## src/rtl/receptor_serial_if.sv

```systemverilog
// receptor_serial_if
//   Bundle between the serial line / position consumer and the receiver.
//   canal_serial  : serial line into the receiver, idles high
//   x, y, z       : last complete position triple
//   datos_validos : one-cycle pulse when x/y/z update
//   error_trama   : one-cycle pulse on a bad stop bit
//   indice        : next byte slot expected (debug)
//   slave modport is the receiver side, master modport is the line/consumer side.
interface receptor_serial_if;
  logic       canal_serial;
  logic [7:0] x;
  logic [7:0] y;
  logic [7:0] z;
  logic       datos_validos;
  logic       error_trama;
  logic [1:0] indice;

  modport master (
    output canal_serial,
    input  x, y, z, datos_validos, error_trama, indice
  );

  modport slave (
    input  canal_serial,
    output x, y, z, datos_validos, error_trama, indice
  );
endinterface

```

## src/rtl/receptor_serial.sv

```systemverilog
// receptor_serial
//   Recovers three back-to-back UART-style frames (x, y, z) from the serial
//   line and presents them as one atomic triple.
//   clk   : receiver clock, CLKS_PER_BIT x line bit rate
//   rst_n : synchronous active-low reset
//   bus   : receptor_serial_if.slave (line in, triple/pulses/indice out)
//
//   state   | meaning
//   --------+-------------------------------------------------------------
//   S_IDLE  | waiting for a falling edge; counts idle clocks for timeout
//   S_START | confirming the start bit at the half-bit point
//   S_DATA  | sampling 8 data bits, LSB first, one per bit period
//   S_STOP  | sampling the stop bit; stores byte, publishes triple or errors
module receptor_serial #(
  parameter int CLKS_PER_BIT = 16,
  parameter int GAP_CLKS     = 64
) (
  input  logic              clk,
  input  logic              rst_n,
  receptor_serial_if.slave  bus
);

  localparam int CW = $clog2(CLKS_PER_BIT);
  localparam int GW = $clog2(GAP_CLKS + 1);
  localparam logic [CW-1:0] CNT_HALF = CW'(CLKS_PER_BIT / 2 - 1);
  localparam logic [CW-1:0] CNT_LAST = CW'(CLKS_PER_BIT - 1);
  localparam logic [GW-1:0] GAP_MAX  = GW'(GAP_CLKS);

  typedef enum logic [1:0] {S_IDLE, S_START, S_DATA, S_STOP} state_t;

  state_t        state_q, state_d;
  logic          sync1_q, sync1_d;
  logic          rx_s_q, rx_s_d;
  logic          rx_prev_q, rx_prev_d;
  logic [CW-1:0] clk_cnt_q, clk_cnt_d;
  logic [2:0]    bit_cnt_q, bit_cnt_d;
  logic [GW-1:0] gap_cnt_q, gap_cnt_d;
  logic [7:0]    shift_q, shift_d;
  logic [7:0]    sh0_q, sh0_d;
  logic [7:0]    sh1_q, sh1_d;
  logic [1:0]    indice_q, indice_d;
  logic [7:0]    x_q, x_d;
  logic [7:0]    y_q, y_d;
  logic [7:0]    z_q, z_d;
  logic          dv_q, dv_d;
  logic          err_q, err_d;

  always_comb begin
    state_d   = state_q;
    sync1_d   = bus.canal_serial;
    rx_s_d    = sync1_q;
    rx_prev_d = rx_s_q;
    clk_cnt_d = clk_cnt_q;
    bit_cnt_d = bit_cnt_q;
    gap_cnt_d = gap_cnt_q;
    shift_d   = shift_q;
    sh0_d     = sh0_q;
    sh1_d     = sh1_q;
    indice_d  = indice_q;
    x_d       = x_q;
    y_d       = y_q;
    z_d       = z_q;
    dv_d      = 1'b0;
    err_d     = 1'b0;

    case (state_q)
      S_IDLE: begin
        if (!rx_s_q && rx_prev_q) begin
          state_d   = S_START;
          clk_cnt_d = '0;
          gap_cnt_d = '0;
        end else if (rx_s_q && gap_cnt_q != GAP_MAX) begin
          gap_cnt_d = gap_cnt_q + GW'(1);
        end
        // A group left incomplete for too long is abandoned so the next
        // frame is taken as x again.
        if (gap_cnt_q == GAP_MAX && indice_q != 2'd0) begin
          indice_d = 2'd0;
          sh0_d    = '0;
          sh1_d    = '0;
        end
      end

      S_START: begin
        if (clk_cnt_q == CNT_HALF) begin
          if (!rx_s_q) begin
            state_d   = S_DATA;
            clk_cnt_d = '0;
            bit_cnt_d = '0;
          end else begin
            state_d = S_IDLE;
          end
        end else begin
          clk_cnt_d = clk_cnt_q + CW'(1);
        end
      end

      S_DATA: begin
        if (clk_cnt_q == CNT_LAST) begin
          shift_d   = {rx_s_q, shift_q[7:1]};
          clk_cnt_d = '0;
          bit_cnt_d = bit_cnt_q + 3'd1;
          if (bit_cnt_q == 3'd7) state_d = S_STOP;
        end else begin
          clk_cnt_d = clk_cnt_q + CW'(1);
        end
      end

      S_STOP: begin
        if (clk_cnt_q == CNT_LAST) begin
          // Leaving at mid stop bit lets IDLE see the next start edge even
          // when frames are sent with no idle between them.
          state_d = S_IDLE;
          if (rx_s_q) begin
            if (indice_q == 2'd2) begin
              x_d      = sh0_q;
              y_d      = sh1_q;
              z_d      = shift_q;
              dv_d     = 1'b1;
              indice_d = 2'd0;
            end else begin
              if (indice_q == 2'd0) sh0_d = shift_q;
              else                  sh1_d = shift_q;
              indice_d = indice_q + 2'd1;
            end
          end else begin
            err_d    = 1'b1;
            indice_d = 2'd0;
            sh0_d    = '0;
            sh1_d    = '0;
          end
        end else begin
          clk_cnt_d = clk_cnt_q + CW'(1);
        end
      end

      default: state_d = S_IDLE;
    endcase
  end

  always_ff @(posedge clk) begin
    if (!rst_n) begin
      state_q   <= S_IDLE;
      sync1_q   <= 1'b1;
      rx_s_q    <= 1'b1;
      rx_prev_q <= 1'b1;
      clk_cnt_q <= '0;
      bit_cnt_q <= '0;
      gap_cnt_q <= '0;
      shift_q   <= '0;
      sh0_q     <= '0;
      sh1_q     <= '0;
      indice_q  <= '0;
      x_q       <= '0;
      y_q       <= '0;
      z_q       <= '0;
      dv_q      <= 1'b0;
      err_q     <= 1'b0;
    end else begin
      state_q   <= state_d;
      sync1_q   <= sync1_d;
      rx_s_q    <= rx_s_d;
      rx_prev_q <= rx_prev_d;
      clk_cnt_q <= clk_cnt_d;
      bit_cnt_q <= bit_cnt_d;
      gap_cnt_q <= gap_cnt_d;
      shift_q   <= shift_d;
      sh0_q     <= sh0_d;
      sh1_q     <= sh1_d;
      indice_q  <= indice_d;
      x_q       <= x_d;
      y_q       <= y_d;
      z_q       <= z_d;
      dv_q      <= dv_d;
      err_q     <= err_d;
    end
  end

  assign bus.x             = x_q;
  assign bus.y             = y_q;
  assign bus.z             = z_q;
  assign bus.datos_validos = dv_q;
  assign bus.error_trama   = err_q;
  assign bus.indice        = indice_q;

endmodule

```

## src/flat_wrapper.sv

```systemverilog
// flat-port wrapper written by rule: the top's interface ports become plain ports
module receptor_serial_flat 
#(
  parameter int CLKS_PER_BIT = 16,
  parameter int GAP_CLKS     = 64
)
  (clk, rst_n, bus_canal_serial, bus_x, bus_y, bus_z, bus_datos_validos, bus_error_trama, bus_indice);
  receptor_serial_if bus_i ();
  input  logic clk;
  input  logic rst_n;
  input wire logic [$bits(bus_i.canal_serial)-1:0] bus_canal_serial;
  output wire logic [$bits(bus_i.x)-1:0] bus_x;
  output wire logic [$bits(bus_i.y)-1:0] bus_y;
  output wire logic [$bits(bus_i.z)-1:0] bus_z;
  output wire logic [$bits(bus_i.datos_validos)-1:0] bus_datos_validos;
  output wire logic [$bits(bus_i.error_trama)-1:0] bus_error_trama;
  output wire logic [$bits(bus_i.indice)-1:0] bus_indice;
  assign bus_i.canal_serial = bus_canal_serial;
  assign bus_x = bus_i.x;
  assign bus_y = bus_i.y;
  assign bus_z = bus_i.z;
  assign bus_datos_validos = bus_i.datos_validos;
  assign bus_error_trama = bus_i.error_trama;
  assign bus_indice = bus_i.indice;
  receptor_serial #(.CLKS_PER_BIT(CLKS_PER_BIT), .GAP_CLKS(GAP_CLKS)) u_core (.clk(clk), .rst_n(rst_n), .bus(bus_i));
endmodule
```

## config.mk

```make
export PLATFORM = ihp-sg13g2
export DESIGN_NAME = receptor_serial_flat
export DESIGN_NICKNAME = d
export VERILOG_FILES = /design/src/rtl/receptor_serial_if.sv /design/src/rtl/receptor_serial.sv /design/src/flat_wrapper.sv
export SDC_FILE = /design/constraint.sdc
export NUM_CORES = 1
export LEC_CHECK = 0
export BUFFER_PORTS_ARGS = -buffer_cell sg13g2_buf_2
export CORE_UTILIZATION = 25
export CTS_BUF_LIST = sg13g2_buf_4 sg13g2_buf_8
export DETAILED_ROUTE_END_ITERATION = 10
export HOLD_SLACK_MARGIN = 0.03
export SYNTH_ARGS = -nofsm -noshare
export SYNTH_HDL_FRONTEND = slang
export SYNTH_SLANG_ARGS = --single-unit
```

## constraint.sdc

```tcl
create_clock -name clk -period 1.22 [get_ports clk]
set_clock_uncertainty 0.15 [all_clocks]
set_input_delay 0.122 -clock clk [delete_from_list [all_inputs] [get_ports clk]]
set_output_delay 0.122 -clock clk [all_outputs]
set_load 0.01 [all_outputs]
```

# --- After elaboration in Yosys (flattened, before gate mapping) ---
# Index checks and enable logic that the tools add are counted.
totals:
  reg_bits: 71
  out_inout_bits: 28
  elab_cells: 99
op_classes:
  addsub: 4
  eq_ne: 21
  mux: 37
  reduce_logical: 21
ops:
  columns: ["operator", "count"]
  rows:
  - ["8-bit two-way mux", 9]
  - ["8-bit one-hot mux with 2 select lines", 2]
  - ["2-bit two-way mux", 10]
  - ["4-bit two-way mux", 5]
  - ["4-bit one-hot mux with 4 select lines", 1]
  - ["5-bit AND reduction", 3]
  - ["7-bit two-way mux", 2]
  - ["2-bit by 1-bit inequality test with 1-bit output, second input constant", 6]
  - ["3-bit inequality test, second input constant", 4]
  - ["4-bit AND reduction", 3]
  - ["3-bit two-way mux", 3]
  - ["3-bit AND reduction", 3]
  - ["2-bit one-hot mux with 4 select lines", 1]
  - ["2-bit nonzero test", 4]
  - ["7-bit by 1-bit adder with 7-bit output, second input constant", 1]
  - ["7-bit == test, second input constant", 1]
  - ["7-bit inequality test, second input constant", 1]
  - ["2-bit == test, second input constant", 3]
  - ["3-bit one-hot mux with 2 select lines", 1]
  - ["4-bit by 1-bit adder with 4-bit output, second input constant", 1]
  - ["4-bit by 3-bit == test with 1-bit output, second input constant", 1]
  - ["4-bit == test, second input constant", 1]
  - ["2-bit zero test", 2]
  - ["2-bit inequality test, second input constant", 2]
  - ["other kinds (9)", 13]

# --- Logic depth before layout (Yosys ltp) ---
# Gate-level depths: netlist of run 1.
depth:
  word_depth: 6
  ltp_mapped: 7
  depth_no_buf: 4

# --- Worst setup path before layout of run 1 ---
# Ideal clock, no wire load.
synth_timing:
  kind: "reg-to-reg"
  start: "register u_core.gap_cnt_q[0]"
  end: "register u_core.sh1_q[6]"
  setup_time_ps: 122
  t_arrival_ps: 1026
  required_ps: 948
  setup_slack_ps: -78
  path_stages_with_launch: 6
  n_path_buf: 1
  period_less_slack_ps: 1298
  cell_sequence: "dfrbpq_1 -> nor4_1 -> nand3_1 -> o21ai_1 -> buf_1 -> mux2_1"
synth_between:
  elab_chain_len: 4
synth_rtl:
  columns: ["item", "line_no", "text"]
  rows:
  - ["from (decl)", "receptor_serial.sv:37", "logic [GW-1:0] gap_cnt_q, gap_cnt_d;"]
  - ["from (signal assigned)", "receptor_serial.sv:166", "gap_cnt_q <= gap_cnt_d;"]
  - ["7-bit == test", "receptor_serial.sv:77", "if (gap_cnt_q == GAP_MAX && indice_q != 2'd0) begin"]
  - ["1-bit logical AND", "receptor_serial.sv:77", null]
  - ["2-bit by 1-bit inequality test with 1-bit output (no line)", null, null]
  - ["5-bit AND reduction (no line)", null, null]
  - ["to (signal assigned)", "receptor_serial.sv:152", "sh1_q <= '0;"]
  - ["to (signal assigned)", "receptor_serial.sv:169", "sh1_q <= sh1_d;"]
  - ["to (decl)", "receptor_serial.sv:40", "logic [7:0] sh1_q, sh1_d;"]
# Every way passes these cells.
# A chain may end at the register's enable or synchronous reset.

# --- Worst setup path in the final report of run 1 ---
layout_timing:
  start: "register u_core.state_q[0]"
  end: "register u_core.z_q[6], in the netlist u_core.bus.z[6]"
layout_between:
  elab_chain_len: 2
layout_rtl:
  columns: ["item", "line_no", "text"]
  rows:
  - ["from (decl)", "receptor_serial.sv:31", "state_t state_q, state_d;"]
  - ["from (signal assigned)", "receptor_serial.sv:160", "state_q <= state_d;"]
  - ["2-bit == test", "receptor_serial.sv:66", "case (state_q)"]
  - ["4-bit AND reduction (no line)", null, null]
  - ["to (signal assigned)", "receptor_serial.sv:173", "z_q <= z_d;"]
  - ["to (decl)", "receptor_serial.sv:44", "logic [7:0] z_q, z_d;"]
# Every way passes these cells.

==> insert_results.sql, run 1 <==
INSERT INTO impl_metrics (metric_group, metric, value, unit) VALUES
('status', 'run_status', 'finished with violations', ''),
('status', 'failed_checks', 'fanout limit, setup timing', ''),
('detailed_routing', 'detailedRoute.firstPassIterationCount', '4', ''),
('synth', 'post_syn_area', '6360', 'sq um'),
('worst_setup_path', 'crit_path_frequent_cell', 'sg13g2_buf_16', ''),
('grt', 'grt.total_usage', '0.0443', ''),
('detailed_routing', 'drc', '0', ''),
('worst_setup_path', 'reg2reg_slack', '-60', 'ps'),
('worst_hold_path', 'timing.hold.worst.start', 'rst_n', ''),
('synth', 'largest_cells_by_area_after_synthesis', 'sg13g2_dfrbpq_1, sg13g2_a21oi_1, sg13g2_nand2b_1', ''),
('synth', 'synth-main-ff-cell', 'sg13g2_dfrbpq_1', ''),
('power_and_ir_drop', 'design_power_total', '5.21', 'mW'),
('placed_design', 'dpl_worst_slack', '-77.0', 'ps'),
('final_layout', 'area_growth_syn_to_layout', '39.1', '%'),
('detailed_routing', 'wl', '13100', 'um'),
('cts', 'tritoncts', 'done', ''),
('worst_setup_path', 'startpoint', 'u_core.state_q[0]', ''),
('sta', 'layout_min_cycle_time', '1280', 'ps'),
('grt', 'wire_length_of_the_first_global_routing_pass', '19900', 'um'),
('final_layout', 'final_design_area_no_fill', '8840', 'sq um'),
('sta', 'whs', '80.8', 'ps'),
('cts', 'numClockSinks', '71', ''),
('worst_setup_path', 'critical_path.max_fanout', '8', ''),
('final_layout', 'finish.utilization', '0.359', ''),
('worst_setup_path', 'critical_path_cell_count', '7', ''),
('sta', 'slew_headroom', '0.896', ''),
('sta', 'timing.setup.tns', '-881', 'ps'),
('placed_design', 'placement.io_buffers', '30', ''),
('floorplanning', 'std_cell_rows', '41', ''),
('synth', 'syn_area_per_cell', '16.7', 'sq um'),
('worst_setup_path', 'start_kind', 'register', ''),
('worst_setup_path', 'critical_path_class', 'register to register', ''),
('sta', 'grt_setup_unrepaired', 'yes', ''),
('floorplanning', 'die_area', '37800', 'sq um'),
('job', 'timing.max_cap.violations', '0', ''),
('floorplanning', 'ioPinCount', '31', ''),
('final_layout', 'layout.filler_cells', '1566', ''),
('cts', 'worstSkewPairLatency', '230', 'ps'),
('floorplanning', 'dieWidth', '194', 'um'),
('detailed_routing', 'dr_total_vias', '3189', ''),
('final_layout', 'layout-drive-gt1-share', '0.240', ''),
('placed_design', 'placed_cells', '529', ''),
('detailed_routing', 'wl_per_cell', '22.4', 'um'),
('detailed_routing', 'detailroute.wirelength.metal3', '5030', 'um'),
('final_layout', 'seq_area', '3490', 'sq um'),
('power_and_ir_drop', 'power.density_cell_area', '589', 'nW/um^2'),
('sta', 'final.period_utilization', '1.05', ''),
('sta', 'fanout_violations', '1', ''),
('final_layout', 'antenna_cells_inserted', '0', ''),
('grt', 'grt_start_max_net_pins', '17', ''),
('worst_setup_path', 'regToRegStartpoint', 'u_core.state_q[0]', ''),
('power_and_ir_drop', 'power.ir.vdd_worst', '13.3', 'mV'),
('sta', 'tightest_slew', '261', 'ps'),
('sta', 'timing.final.ws_setup', '-56.2', 'ps'),
('placed_design', 'gp_routability_congestion', '0.472', ''),
('grt', 'grt_overflow_total', '0', ''),
('sta', 'setup_viol', '34', ''),
('synth', 'synthMostInstantiatedCell', 'sg13g2_dfrbpq_1', ''),
('detailed_routing', 'ant_nets', '0', ''),
('grt', 'first_global_vias', '3153', ''),
('detailed_routing', 'post_drt_via_cell_ratio', '5.46', ''),
('worst_setup_path', 'cp_top_family', 'simple AND/OR/NAND/NOR gates', ''),
('synth', 'ys.warnings.count', '1', ''),
('sta', 'drv_slew', '0', ''),
('worst_hold_path', 'worst_hold_path_type', 'primary input to register', ''),
('floorplanning', 'n_tap_cell', '0', ''),
('worst_setup_path', 'end_kind', 'register', ''),
('placed_design', 'dpl-instance-area', '7640', 'sq um'),
('cts', 'clk_transition_reported_paths', '30', 'ps'),
('detailed_routing', 'routedLengthmetal2', '7720', 'um'),
('grt', 'initial_antenna_violation_count', '0', '');
-- metal layers --
| layer | vias to the layer above | global-route usage |
|---|---|---|
| Metal4 | 0 | 0 |
| Metal5 | - | 0 |
| Metal3 | 70 | 0.0648 |
| Metal2 | 1436 | 0.119 |
| Metal1 | 1683 | - |
-- worst register-to-register path, stage delays in order (launching register included) --
cell	delay, ps
sg13g2_dfrbpq_2	200
sg13g2_nand4_1	190
sg13g2_nor4_2	140
sg13g2_buf_2	150
sg13g2_buf_16	110
sg13g2_buf_16	80
sg13g2_nand2_2	60
sg13g2_a21oi_2	80
-- report_power, final --
group / switching, mW / internal, mW / total, mW
registers: 0.0114 / 3.17 / 3.19
logic: 0.163 / 0.109 / 0.272
clock network: 0.699 / 1.05 / 1.75
total: 0.873 / 4.33 / 5.21
-- repair_timing --
item	in CTS	in global routing
endpoints found under the setup margin	53	63
pin swaps	23	34
endpoints found under the hold margin	2	0
hold buffers	2	0
resized for setup	29	52
setup buffers	5	19
-- layout make-up --
cell class	instances	share of cell area
Inverter	20	0.0123
Tie cell	71	0.0583
Clock buffer	17	0.0454
Clock inverter	15	0.00924
Multi-Input combinational cell	265	0.314
Sequential cell	71	0.395
Timing Repair Buffer	125	0.166
-- cell usage in the layout, fill, tap and decap left out, drive strengths merged, types with 4 or more instances in the layout --
cell type / instances
a21oi: 46
a221oi: 4
a22oi: 11
and2: 30
buf: 140
dfrbpq: 71
inv: 35
mux2: 13
nand2: 45
nand2b: 40
nand4: 8
nor2: 13
nor3: 10
nor4: 6
o21ai: 23
tiehi: 71
-- kinds of logic after synthesis --
kind of cell | after synthesis | synth area share
compound gates | 84 | 0.126
mux | 13 | 0.0371
buf+inv | 44 | 0.0482
simple gates | 167 | 0.238
other cells | 1 | 0.00114
flops | 71 | 0.547
xor+xnor | 1 | 0.00228
-- registers in the layout, indices dropped and copies added (netlist names) --
signal and cells:
u_core.sh0_q 8, u_core.bus.datos_validos 1, u_core.bus.indice 2, u_core.bus.error_trama 1
u_core.shift_q 8, u_core.bit_cnt_q 3, u_core.bus.x 8, u_core.state_q 2
u_core.rx_prev_q 1, u_core.clk_cnt_q 4, u_core.bus.z 8, u_core.rx_prev_d 1
u_core.sh1_q 8, u_core.bus.y 8, u_core.gap_cnt_q 7, u_core.rx_s_d 1
-- worst min-delay path by stage --
| stage | to | cells after the start | slack, ps |
|---|---|---|---|
| after floorplan | u_core.rx_s_d | 1 | 70 |
| after global placement | u_core.rx_prev_d | 1 | 110 |
| after detailed placement | u_core.rx_prev_d | 1 | 110 |
| after CTS | u_core.sh1_q[4] | 3 | 70 |
| after global routing | u_core.sh1_q[4] | 3 | 90 |
| final | u_core.sh1_q[4] | 3 | 80 |
Power figures use the tool's default switching activity.
==> run 2, diff against run 1 <==
- ABC_AREA: default -> 1
- PLACE_DENSITY: default -> 0.43
==> run 2 against run 1 <==
Net effect: the run still ends with fanout limit, setup timing unresolved; hold slack better by 33 ps; final area is 0.86% lower; largest power group unchanged; combinational power is 150% higher; global-route usage is 0.12 points lower; die area is 1.1% lower; area after synthesis is 1.3% lower; critical endpoint is now u_core.sh0_q[1]; critical path depth is 3 higher; largest cell class unchanged; sequential cell count stayed put; wire length is 13% lower; fmax is 2.3% higher; synthesized cell count is 8.1% higher; core utilization is 0.093 points lower.
==> insert_results.sql, run 2 <==
INSERT INTO impl_metrics (metric_group, metric, value, unit) VALUES
('power_and_ir_drop', 'power.ir.vdd_worst', '23.3', 'mV'),
('worst_setup_path', 'cp.buffers_inverters', '3', ''),
('final_layout', 'layout-drive-gt1-share', '0.255', ''),
('worst_setup_path', 'critical_path_class', 'register to register', ''),
('final_layout', 'final_net_count', '605', ''),
('power_and_ir_drop', 'sw_frac_of_total', '0.190', ''),
('final_layout', 'antenna_cells_inserted', '0', ''),
('worst_setup_path', 'end_kind', 'register', ''),
('placed_design', 'gp_routability_congestion', '0.457', ''),
('grt', 'busiest_layer', 'Metal2', ''),
('worst_setup_path', 'critical_path.max_fanout', '4', ''),
('detailed_routing', 'ant_nets', '0', ''),
('synth', 'yosysTopAreaCellShare', '0.555', ''),
('floorplanning', 'std_cell_rows', '41', ''),
('placed_design', 'post-dp-hpwl', '8710', 'um'),
('grt', 'wire_length_of_the_first_global_routing_pass', '18400', 'um'),
('floorplanning', 'initial_core_util', '0.256', ''),
('grt', 'grt_start_max_net_pins', '17', ''),
('synth', 'yosys.cell_types.count', '23', ''),
('power_and_ir_drop', 'intPower', '4.57', 'mW'),
('sta', 'fmax', '0.802', 'GHz'),
('power_and_ir_drop', 'net-switching-power', '1.07', 'mW'),
('sta', 'tightest_slew', '173', 'ps'),
('grt', 'initial_antenna_violation_count', '0', ''),
('sta', 'slew_headroom', '0.931', ''),
('power_and_ir_drop', 'design_power_total', '5.64', 'mW'),
('floorplanning', 'ioPinCount', '31', ''),
('worst_setup_path', 'cp_cell_sequence', 'nand3_1 > nor2b_2 > buf_1 > nand2b_2 > nand2_2 > nand2_2 > buf_1 > inv_2 > nor2_2 > nor2_1', ''),
('cts', 'clk_transition_reported_paths', '30', 'ps'),
('synth', 'ys_ff_latch', '71', ''),
('synth', 'largest_cells_by_area_after_synthesis', 'sg13g2_dfrbpq_1, sg13g2_a21oi_1, sg13g2_nand2_1', ''),
('power_and_ir_drop', 'power.density_cell_area', '644', 'nW/um^2'),
('sta', 'final.period_utilization', '1.02', ''),
('cts', 'worstSkewPairLatency', '230', 'ps'),
('synth', 'synthMostInstantiatedCell', 'sg13g2_dfrbpq_1', ''),
('worst_setup_path', 'critical_path.max_stage_delay', '180', 'ps'),
('detailed_routing', 'wl', '11400', 'um'),
('synth', 'syn_area_per_cell', '15.2', 'sq um'),
('placed_design', 'placement.io_buffers', '30', ''),
('grt', 'first_global_vias', '3158', ''),
('synth', 'synth.cells.most_frequent', 'sg13g2_dfrbpq_1, sg13g2_nand2_1, sg13g2_a21oi_1, sg13g2_inv_1, sg13g2_nor2_1', ''),
('floorplanning', 'core_area', '24500', 'sq um'),
('job', 'timing.max_cap.violations', '0', ''),
('grt', 'groute.layer.metal3.usage', '0.0769', ''),
('sta', 'fanout_violations', '1', ''),
('grt', 'metal2_track_usage_gr', '0.0972', ''),
('worst_hold_path', 'worst_hold_path_type', 'register to register', ''),
('detailed_routing', 'detailedRoute.firstPassIterationCount', '4', ''),
('cts', 'numClockSinks', '71', ''),
('cts', 'cts_max_path_buffers', '2', ''),
('worst_setup_path', 'critPathArrivalTime', '1200', 'ps'),
('worst_hold_path', 'min_path_cells', '1', ''),
('final_layout', 'layout.filler_cells', '1642', ''),
('worst_setup_path', 'cp_top_family', 'simple AND/OR/NAND/NOR gates', ''),
('final_layout', 'seq_area', '3480', 'sq um'),
('final_layout', 'mostFrequentLayoutCells', 'sg13g2_tiehi, sg13g2_dfrbpq_1, sg13g2_inv_1, sg13g2_nand2_1, sg13g2_buf_1', ''),
('sta', 'finalHoldViolations', '0', ''),
('worst_setup_path', 'required', '1180', 'ps'),
('status', 'run_status', 'finished with violations', ''),
('sta', 'drv_slew', '0', ''),
('synth', 'synth_top_cell_by_area', 'sg13g2_dfrbpq_1', ''),
('power_and_ir_drop', 'p_clk_frac', '0.299', ''),
('sta', 'grt_setup_unrepaired', 'yes', ''),
('worst_setup_path', 'start_kind', 'register', ''),
('cts', 'ctsRootBufferMaster', 'sg13g2_buf_8', ''),
('grt', 'grtUsagemetal4', '0', ''),
('detailed_routing', 'detail_route.iter0.violations', '77', ''),
('status', 'failed_checks', 'fanout limit, setup timing', ''),
('sta', 'layout_min_cycle_time', '1250', 'ps'),
('floorplanning', 'die_area', '37400', 'sq um'),
('floorplanning', 'n_tap_cell', '0', ''),
('sta', 'timing.final.ws_setup', '-26.9', 'ps'),
('worst_setup_path', 'critical_path_cell_count', '10', ''),
('synth', 'ys.warnings.count', '1', ''),
('detailed_routing', 'post_drt_via_cell_ratio', '4.89', ''),
('power_and_ir_drop', 'leakage_power', '1020', 'nW'),
('floorplanning', 'dieHeight', '193', 'um'),
('cts', 'cts-buffers-inserted', '17', ''),
('cts', 'tritoncts', 'done', ''),
('worst_setup_path', 'timing.critical_path.slowest_stage_cell', 'sg13g2_dfrbpq_1', ''),
('synth', 'synthesis.instances', '412', ''),
('cts', 'cts-htree-levels', '4', ''),
('floorplanning', 'dieWidth', '193', 'um'),
('final_layout', 'multiInputGateArea', '2470', 'sq um'),
('power_and_ir_drop', 'power_frac_seq', '0.582', ''),
('final_layout', 'area_growth_syn_to_layout', '39.7', '%'),
('grt', 'grt.total_usage', '0.0431', ''),
('synth', 'synth-main-ff-cell', 'sg13g2_dfrbpq_1', ''),
('synth', 'ys_seq_area_frac', '0.555', ''),
('synth', 'post_syn_area', '6270', 'sq um'),
('detailed_routing', 'dr_total_vias', '2975', ''),
('final_layout', 'layout.cells.most_common', 'sg13g2_tiehi', ''),
('detailed_routing', 'wl_per_cell', '18.7', 'um'),
('detailed_routing', 'drc', '0', ''),
('grt', 'grt_overflow_total', '0', ''),
('power_and_ir_drop', 'power_frac_comb', '0.119', ''),
('sta', 'setup_viol', '12', ''),
('placed_design', 'dpl_worst_slack', '-80.0', 'ps'),
('worst_setup_path', 'r2r.worst_path.cells', '10', '');
==> run 2: cell types whose count changed after synthesis, sizes merged, moves of 6 or more <==
cell and delta:
a21oi +11, a22oi -10, and2 -29, inv +37
mux2 -13, nand2 +26, nand2b -31, nand3 +23
nand4 -7, nor2 +33, nor4 -6, o21ai +15
==> run 2: logic make-up (layout without fill, tap and decap cells) <==
family | count (synthesis) | in the layout | synth area share
xor+xnor | 1 | 1 | 0.00231
flops | 71 | 71 | 0.555
other cells | 1 | 71 | 0.00116
buf+inv | 76 | 203 | 0.0769
simple gates | 166 | 166 | 0.224
compound gates | 97 | 97 | 0.141
==> run 2: through the flow <==
step / cell area (sq um) / cells / hold slack [ps] / utilization / setup TNS (ps)
4_1_cts: 8440 / 600 / 118 / 0.345 / -652
2_1_floorplan: 6780 / 482 / 68.8 / - / 0
3_3_place_gp: 7590 / 565 / 106 / 0.310 / -852
5_1_grt: 8760 / 609 / 134 / 0.358 / -4420
6_report: 8760 / 609 / 114 / 0.358 / -169
3_5_place_dp: 7590 / 565 / 109 / 0.310 / -1310
==> run 2: routing by layer <==
metal / vias to the layer above / routed length [um]
Metal1: 1693 / -
Metal2: 1268 / 5870
Metal3: 14 / 5380
Metal4: 0 / 143
Metal5: - / 0
==> run 2: timing repair <==
item	4_1_cts	5_1_grt
hold endpoints to repair	4	0
setup endpoints to repair	37	66
cloned	0	0
pin swaps	14	23
setup buffers	7	13
resized for setup	31	50
hold buffers	2	0
==> run 2: worst paths after layout <==
check | from | to | slack [ps]
max | u_core.clk_cnt_q[0] | u_core.sh0_q[1] | -30
min | u_core.rx_s_d | u_core.rx_prev_d | 110
max reg2reg | u_core.clk_cnt_q[0] | u_core.sh0_q[1] | -30
min reg2reg | u_core.rx_s_d | u_core.rx_prev_d | 110
==> run 2: power groups by stage <==
stage	logic (mW)	clock network, mW	registers (mW)
floorplan	0.335	0	3.31
global placement	0.541	0	3.31
detailed placement	0.543	0	3.31
CTS	0.554	1.75	3.28
global route	0.755	1.85	3.29
finish	0.673	1.69	3.28
==> run 2: final cells by class <==
| class | count | share of cell area |
|---|---|---|
| clock buffer | 17 | 0.0458 |
| inverter | 57 | 0.0360 |
| sequential | 71 | 0.398 |
| tie | 71 | 0.0588 |
| timing repair buffer | 120 | 0.174 |
| clock inverter | 9 | 0.00559 |
| multi-input combinational | 264 | 0.282 |
==> run 3, diff against run 2 <==
- PLACE_DENSITY: 0.43 -> default
- PLACE_DENSITY_LB_ADDON: default -> 0.3
==> run 3 against run 2 <==
Net effect: core utilization decreased by 2.2 points; hold slack improved by 1.2 ps; final area fell by 6.1%; the run ends with fanout limit unresolved; wire length shrank 2.7%; highest routed layer unchanged; sequential cell count did not move; power up 0.31%; global-route usage fell by 0.18 points; register-to-register slack improved by 60 ps; sequential share of layout area up 2.6 points; via count shrank 1.9%; critical path depth shrank 3; sequential power barely moved.
==> insert_results.sql, run 3 (synthesis results as in run 2) <==
INSERT INTO impl_metrics (metric_group, metric, value, unit) VALUES
('status', 'run_status', 'finished with violations', ''),
('status', 'failed_checks', 'fanout limit', ''),
('final_layout', 'area_growth_syn_to_layout', '31.1', '%'),
('sta', 'final.period_utilization', '0.972', ''),
('worst_setup_path', 'reg2reg_slack', '30', 'ps'),
('worst_setup_path', 'critical_path_class', 'register to register', ''),
('job', 'timing.max_cap.violations', '0', ''),
('cts', 'cts-buffers-inserted', '17', ''),
('worst_setup_path', 'start_kind', 'register', ''),
('grt', 'grt.total_usage', '0.0413', ''),
('worst_setup_path', 'critical_path.max_fanout', '8', ''),
('final_layout', 'layout-drive-gt1-share', '0.234', ''),
('detailed_routing', 'drc', '0', ''),
('cts', 'cts_max_path_buffers', '2', ''),
('floorplanning', 'dieHeight', '193', 'um'),
('placed_design', 'dpl_worst_slack', '-22.0', 'ps'),
('sta', 'setup_viol', '0', ''),
('floorplanning', 'dieWidth', '193', 'um'),
('floorplanning', 'n_tap_cell', '0', ''),
('placed_design', 'placement.io_buffers', '30', ''),
('detailed_routing', 'detailedRoute.firstPassIterationCount', '5', ''),
('grt', 'grt_start_max_net_pins', '17', ''),
('final_layout', 'layout.cells.most_common', 'sg13g2_tiehi', ''),
('worst_setup_path', 'required', '1180', 'ps'),
('detailed_routing', 'detailroute.wirelength.metal4', '124', 'um'),
('cts', 'ctsRootBufferMaster', 'sg13g2_buf_8', ''),
('sta', 'slew_headroom', '0.926', ''),
('grt', 'grt_overflow_total', '0', ''),
('final_layout', 'finish.utilization', '0.336', ''),
('sta', 'finalHoldViolations', '0', ''),
('worst_hold_path', 'worst_hold_path_type', 'register to register', ''),
('detailed_routing', 'route.top_layer_used', 'Metal4', ''),
('detailed_routing', 'routedLengthmetal2', '5850', 'um'),
('final_layout', 'multiInputGateArea', '2400', 'sq um'),
('cts', 'cts-htree-levels', '4', ''),
('grt', 'initial_antenna_violation_count', '0', ''),
('grt', 'first_global_vias', '3003', ''),
('final_layout', 'seq_area', '3490', 'sq um'),
('detailed_routing', 'ant_nets', '0', ''),
('floorplanning', 'std_cell_rows', '41', ''),
('final_layout', 'layout.filler_cells', '1641', ''),
('cts', 'worstSkewPairLatency', '230', 'ps'),
('worst_setup_path', 'critPathArrivalTime', '1140', 'ps'),
('placed_design', 'gp_routability_congestion', '0.462', ''),
('floorplanning', 'ioPinCount', '31', ''),
('grt', 'wire_length_of_the_first_global_routing_pass', '17500', 'um'),
('detailed_routing', 'detailroute.wirelength.metal3', '5110', 'um'),
('cts', 'tritoncts', 'done', ''),
('floorplanning', 'initial_core_util', '0.256', ''),
('cts', 'clk_transition_reported_paths', '30', 'ps'),
('placed_design', 'post-dp-hpwl', '8280', 'um'),
('power_and_ir_drop', 'leakage_power', '1050', 'nW'),
('sta', 'grt_setup_unrepaired', 'yes', ''),
('sta', 'fanout_violations', '1', ''),
('sta', 'fmax', '0.843', 'GHz'),
('final_layout', 'final_net_count', '581', ''),
('detailed_routing', 'post_drt_via_cell_ratio', '4.99', ''),
('floorplanning', 'die_area', '37400', 'sq um'),
('sta', 'tightest_slew', '185', 'ps'),
('sta', 'drv_slew', '0', ''),
('power_and_ir_drop', 'design_power_total', '5.66', 'mW'),
('final_layout', 'mostFrequentLayoutCells', 'sg13g2_tiehi, sg13g2_dfrbpq_1, sg13g2_inv_1, sg13g2_a21oi_1, sg13g2_nand2_1', ''),
('sta', 'timing.final.ws_setup', '33.8', 'ps'),
('sta', 'timing.setup.tns', '0', 'ps'),
('floorplanning', 'core_area', '24500', 'sq um'),
('worst_setup_path', 'end_kind', 'register', ''),
('cts', 'numClockSinks', '71', ''),
('detailed_routing', 'dr_total_vias', '2919', ''),
('detailed_routing', 'detail_route.iter0.violations', '110', ''),
('detailed_routing', 'wl', '11100', 'um'),
('final_layout', 'antenna_cells_inserted', '0', ''),
('sta', 'layout_min_cycle_time', '1190', 'ps'),
('power_and_ir_drop', 'power.density_cell_area', '688', 'nW/um^2'),
('detailed_routing', 'wl_per_cell', '18.9', 'um'),
('power_and_ir_drop', 'power.ir.vdd_worst', '4.91', 'mV');
==> run 3: layout make-up <==
| class | instances | share of cell area |
|---|---|---|
| flip-flops and latches | 71 | 0.424 |
| clock inverters | 9 | 0.00596 |
| multi-input cells | 264 | 0.291 |
| clock buffers | 17 | 0.0488 |
| tie cells | 71 | 0.0627 |
| repair buffers | 96 | 0.128 |
| inverters | 57 | 0.0393 |
==> run 3: stage by stage <==
step / area (sq um) / hold slack, ps / std cells
after floorplan: 6780 / 68.8 / 482
after global placement: 7450 / 106 / 550
after detailed placement: 7450 / 110 / 550
after CTS: 7970 / 118 / 581
after global routing: 8220 / 131 / 585
final: 8220 / 115 / 585
==> run 3: where the power goes <==
| part | internal [mW] | switching, mW |
|---|---|---|
| combinational | 0.294 | 0.382 |
| sequential | 3.25 | 0.0426 |
| clock | 1.03 | 0.654 |
| total | 4.58 | 1.08 |
==> run 3: critical path: stages, from the launching register on <==
cell and delay [ps]:
sg13g2_dfrbpq_1 180, sg13g2_nand3_1 120, sg13g2_nor2b_2 100, sg13g2_nand3_1 140, sg13g2_buf_8 120, sg13g2_buf_4 90, sg13g2_o21ai_1 100, sg13g2_a21oi_1 60
==> run 3: timing repair <==
action,4_1_cts,5_1_grt
pin swaps,1,14
setup buffers,3,5
hold endpoints to repair,6,0
resized for setup,4,49
setup endpoints to repair,13,65
hold buffers,2,0
==> run 3: per-layer routing <==
metal | vias to the layer above | global-route usage
Metal1 | 1646 | -
Metal2 | 1248 | 0.0973
Metal3 | 25 | 0.0703
Metal4 | 0 | 0
Metal5 | - | 0
==> run 3: worst paths after layout <==
check / start / endpoint / cells past startpoint
min: u_core.rx_s_d / u_core.rx_prev_d / 1
max reg2reg: u_core.clk_cnt_q[2] / u_core.bus.x[4] / 7
min reg2reg: u_core.rx_s_d / u_core.rx_prev_d / 1
max: u_core.clk_cnt_q[2] / u_core.bus.x[4] / 7
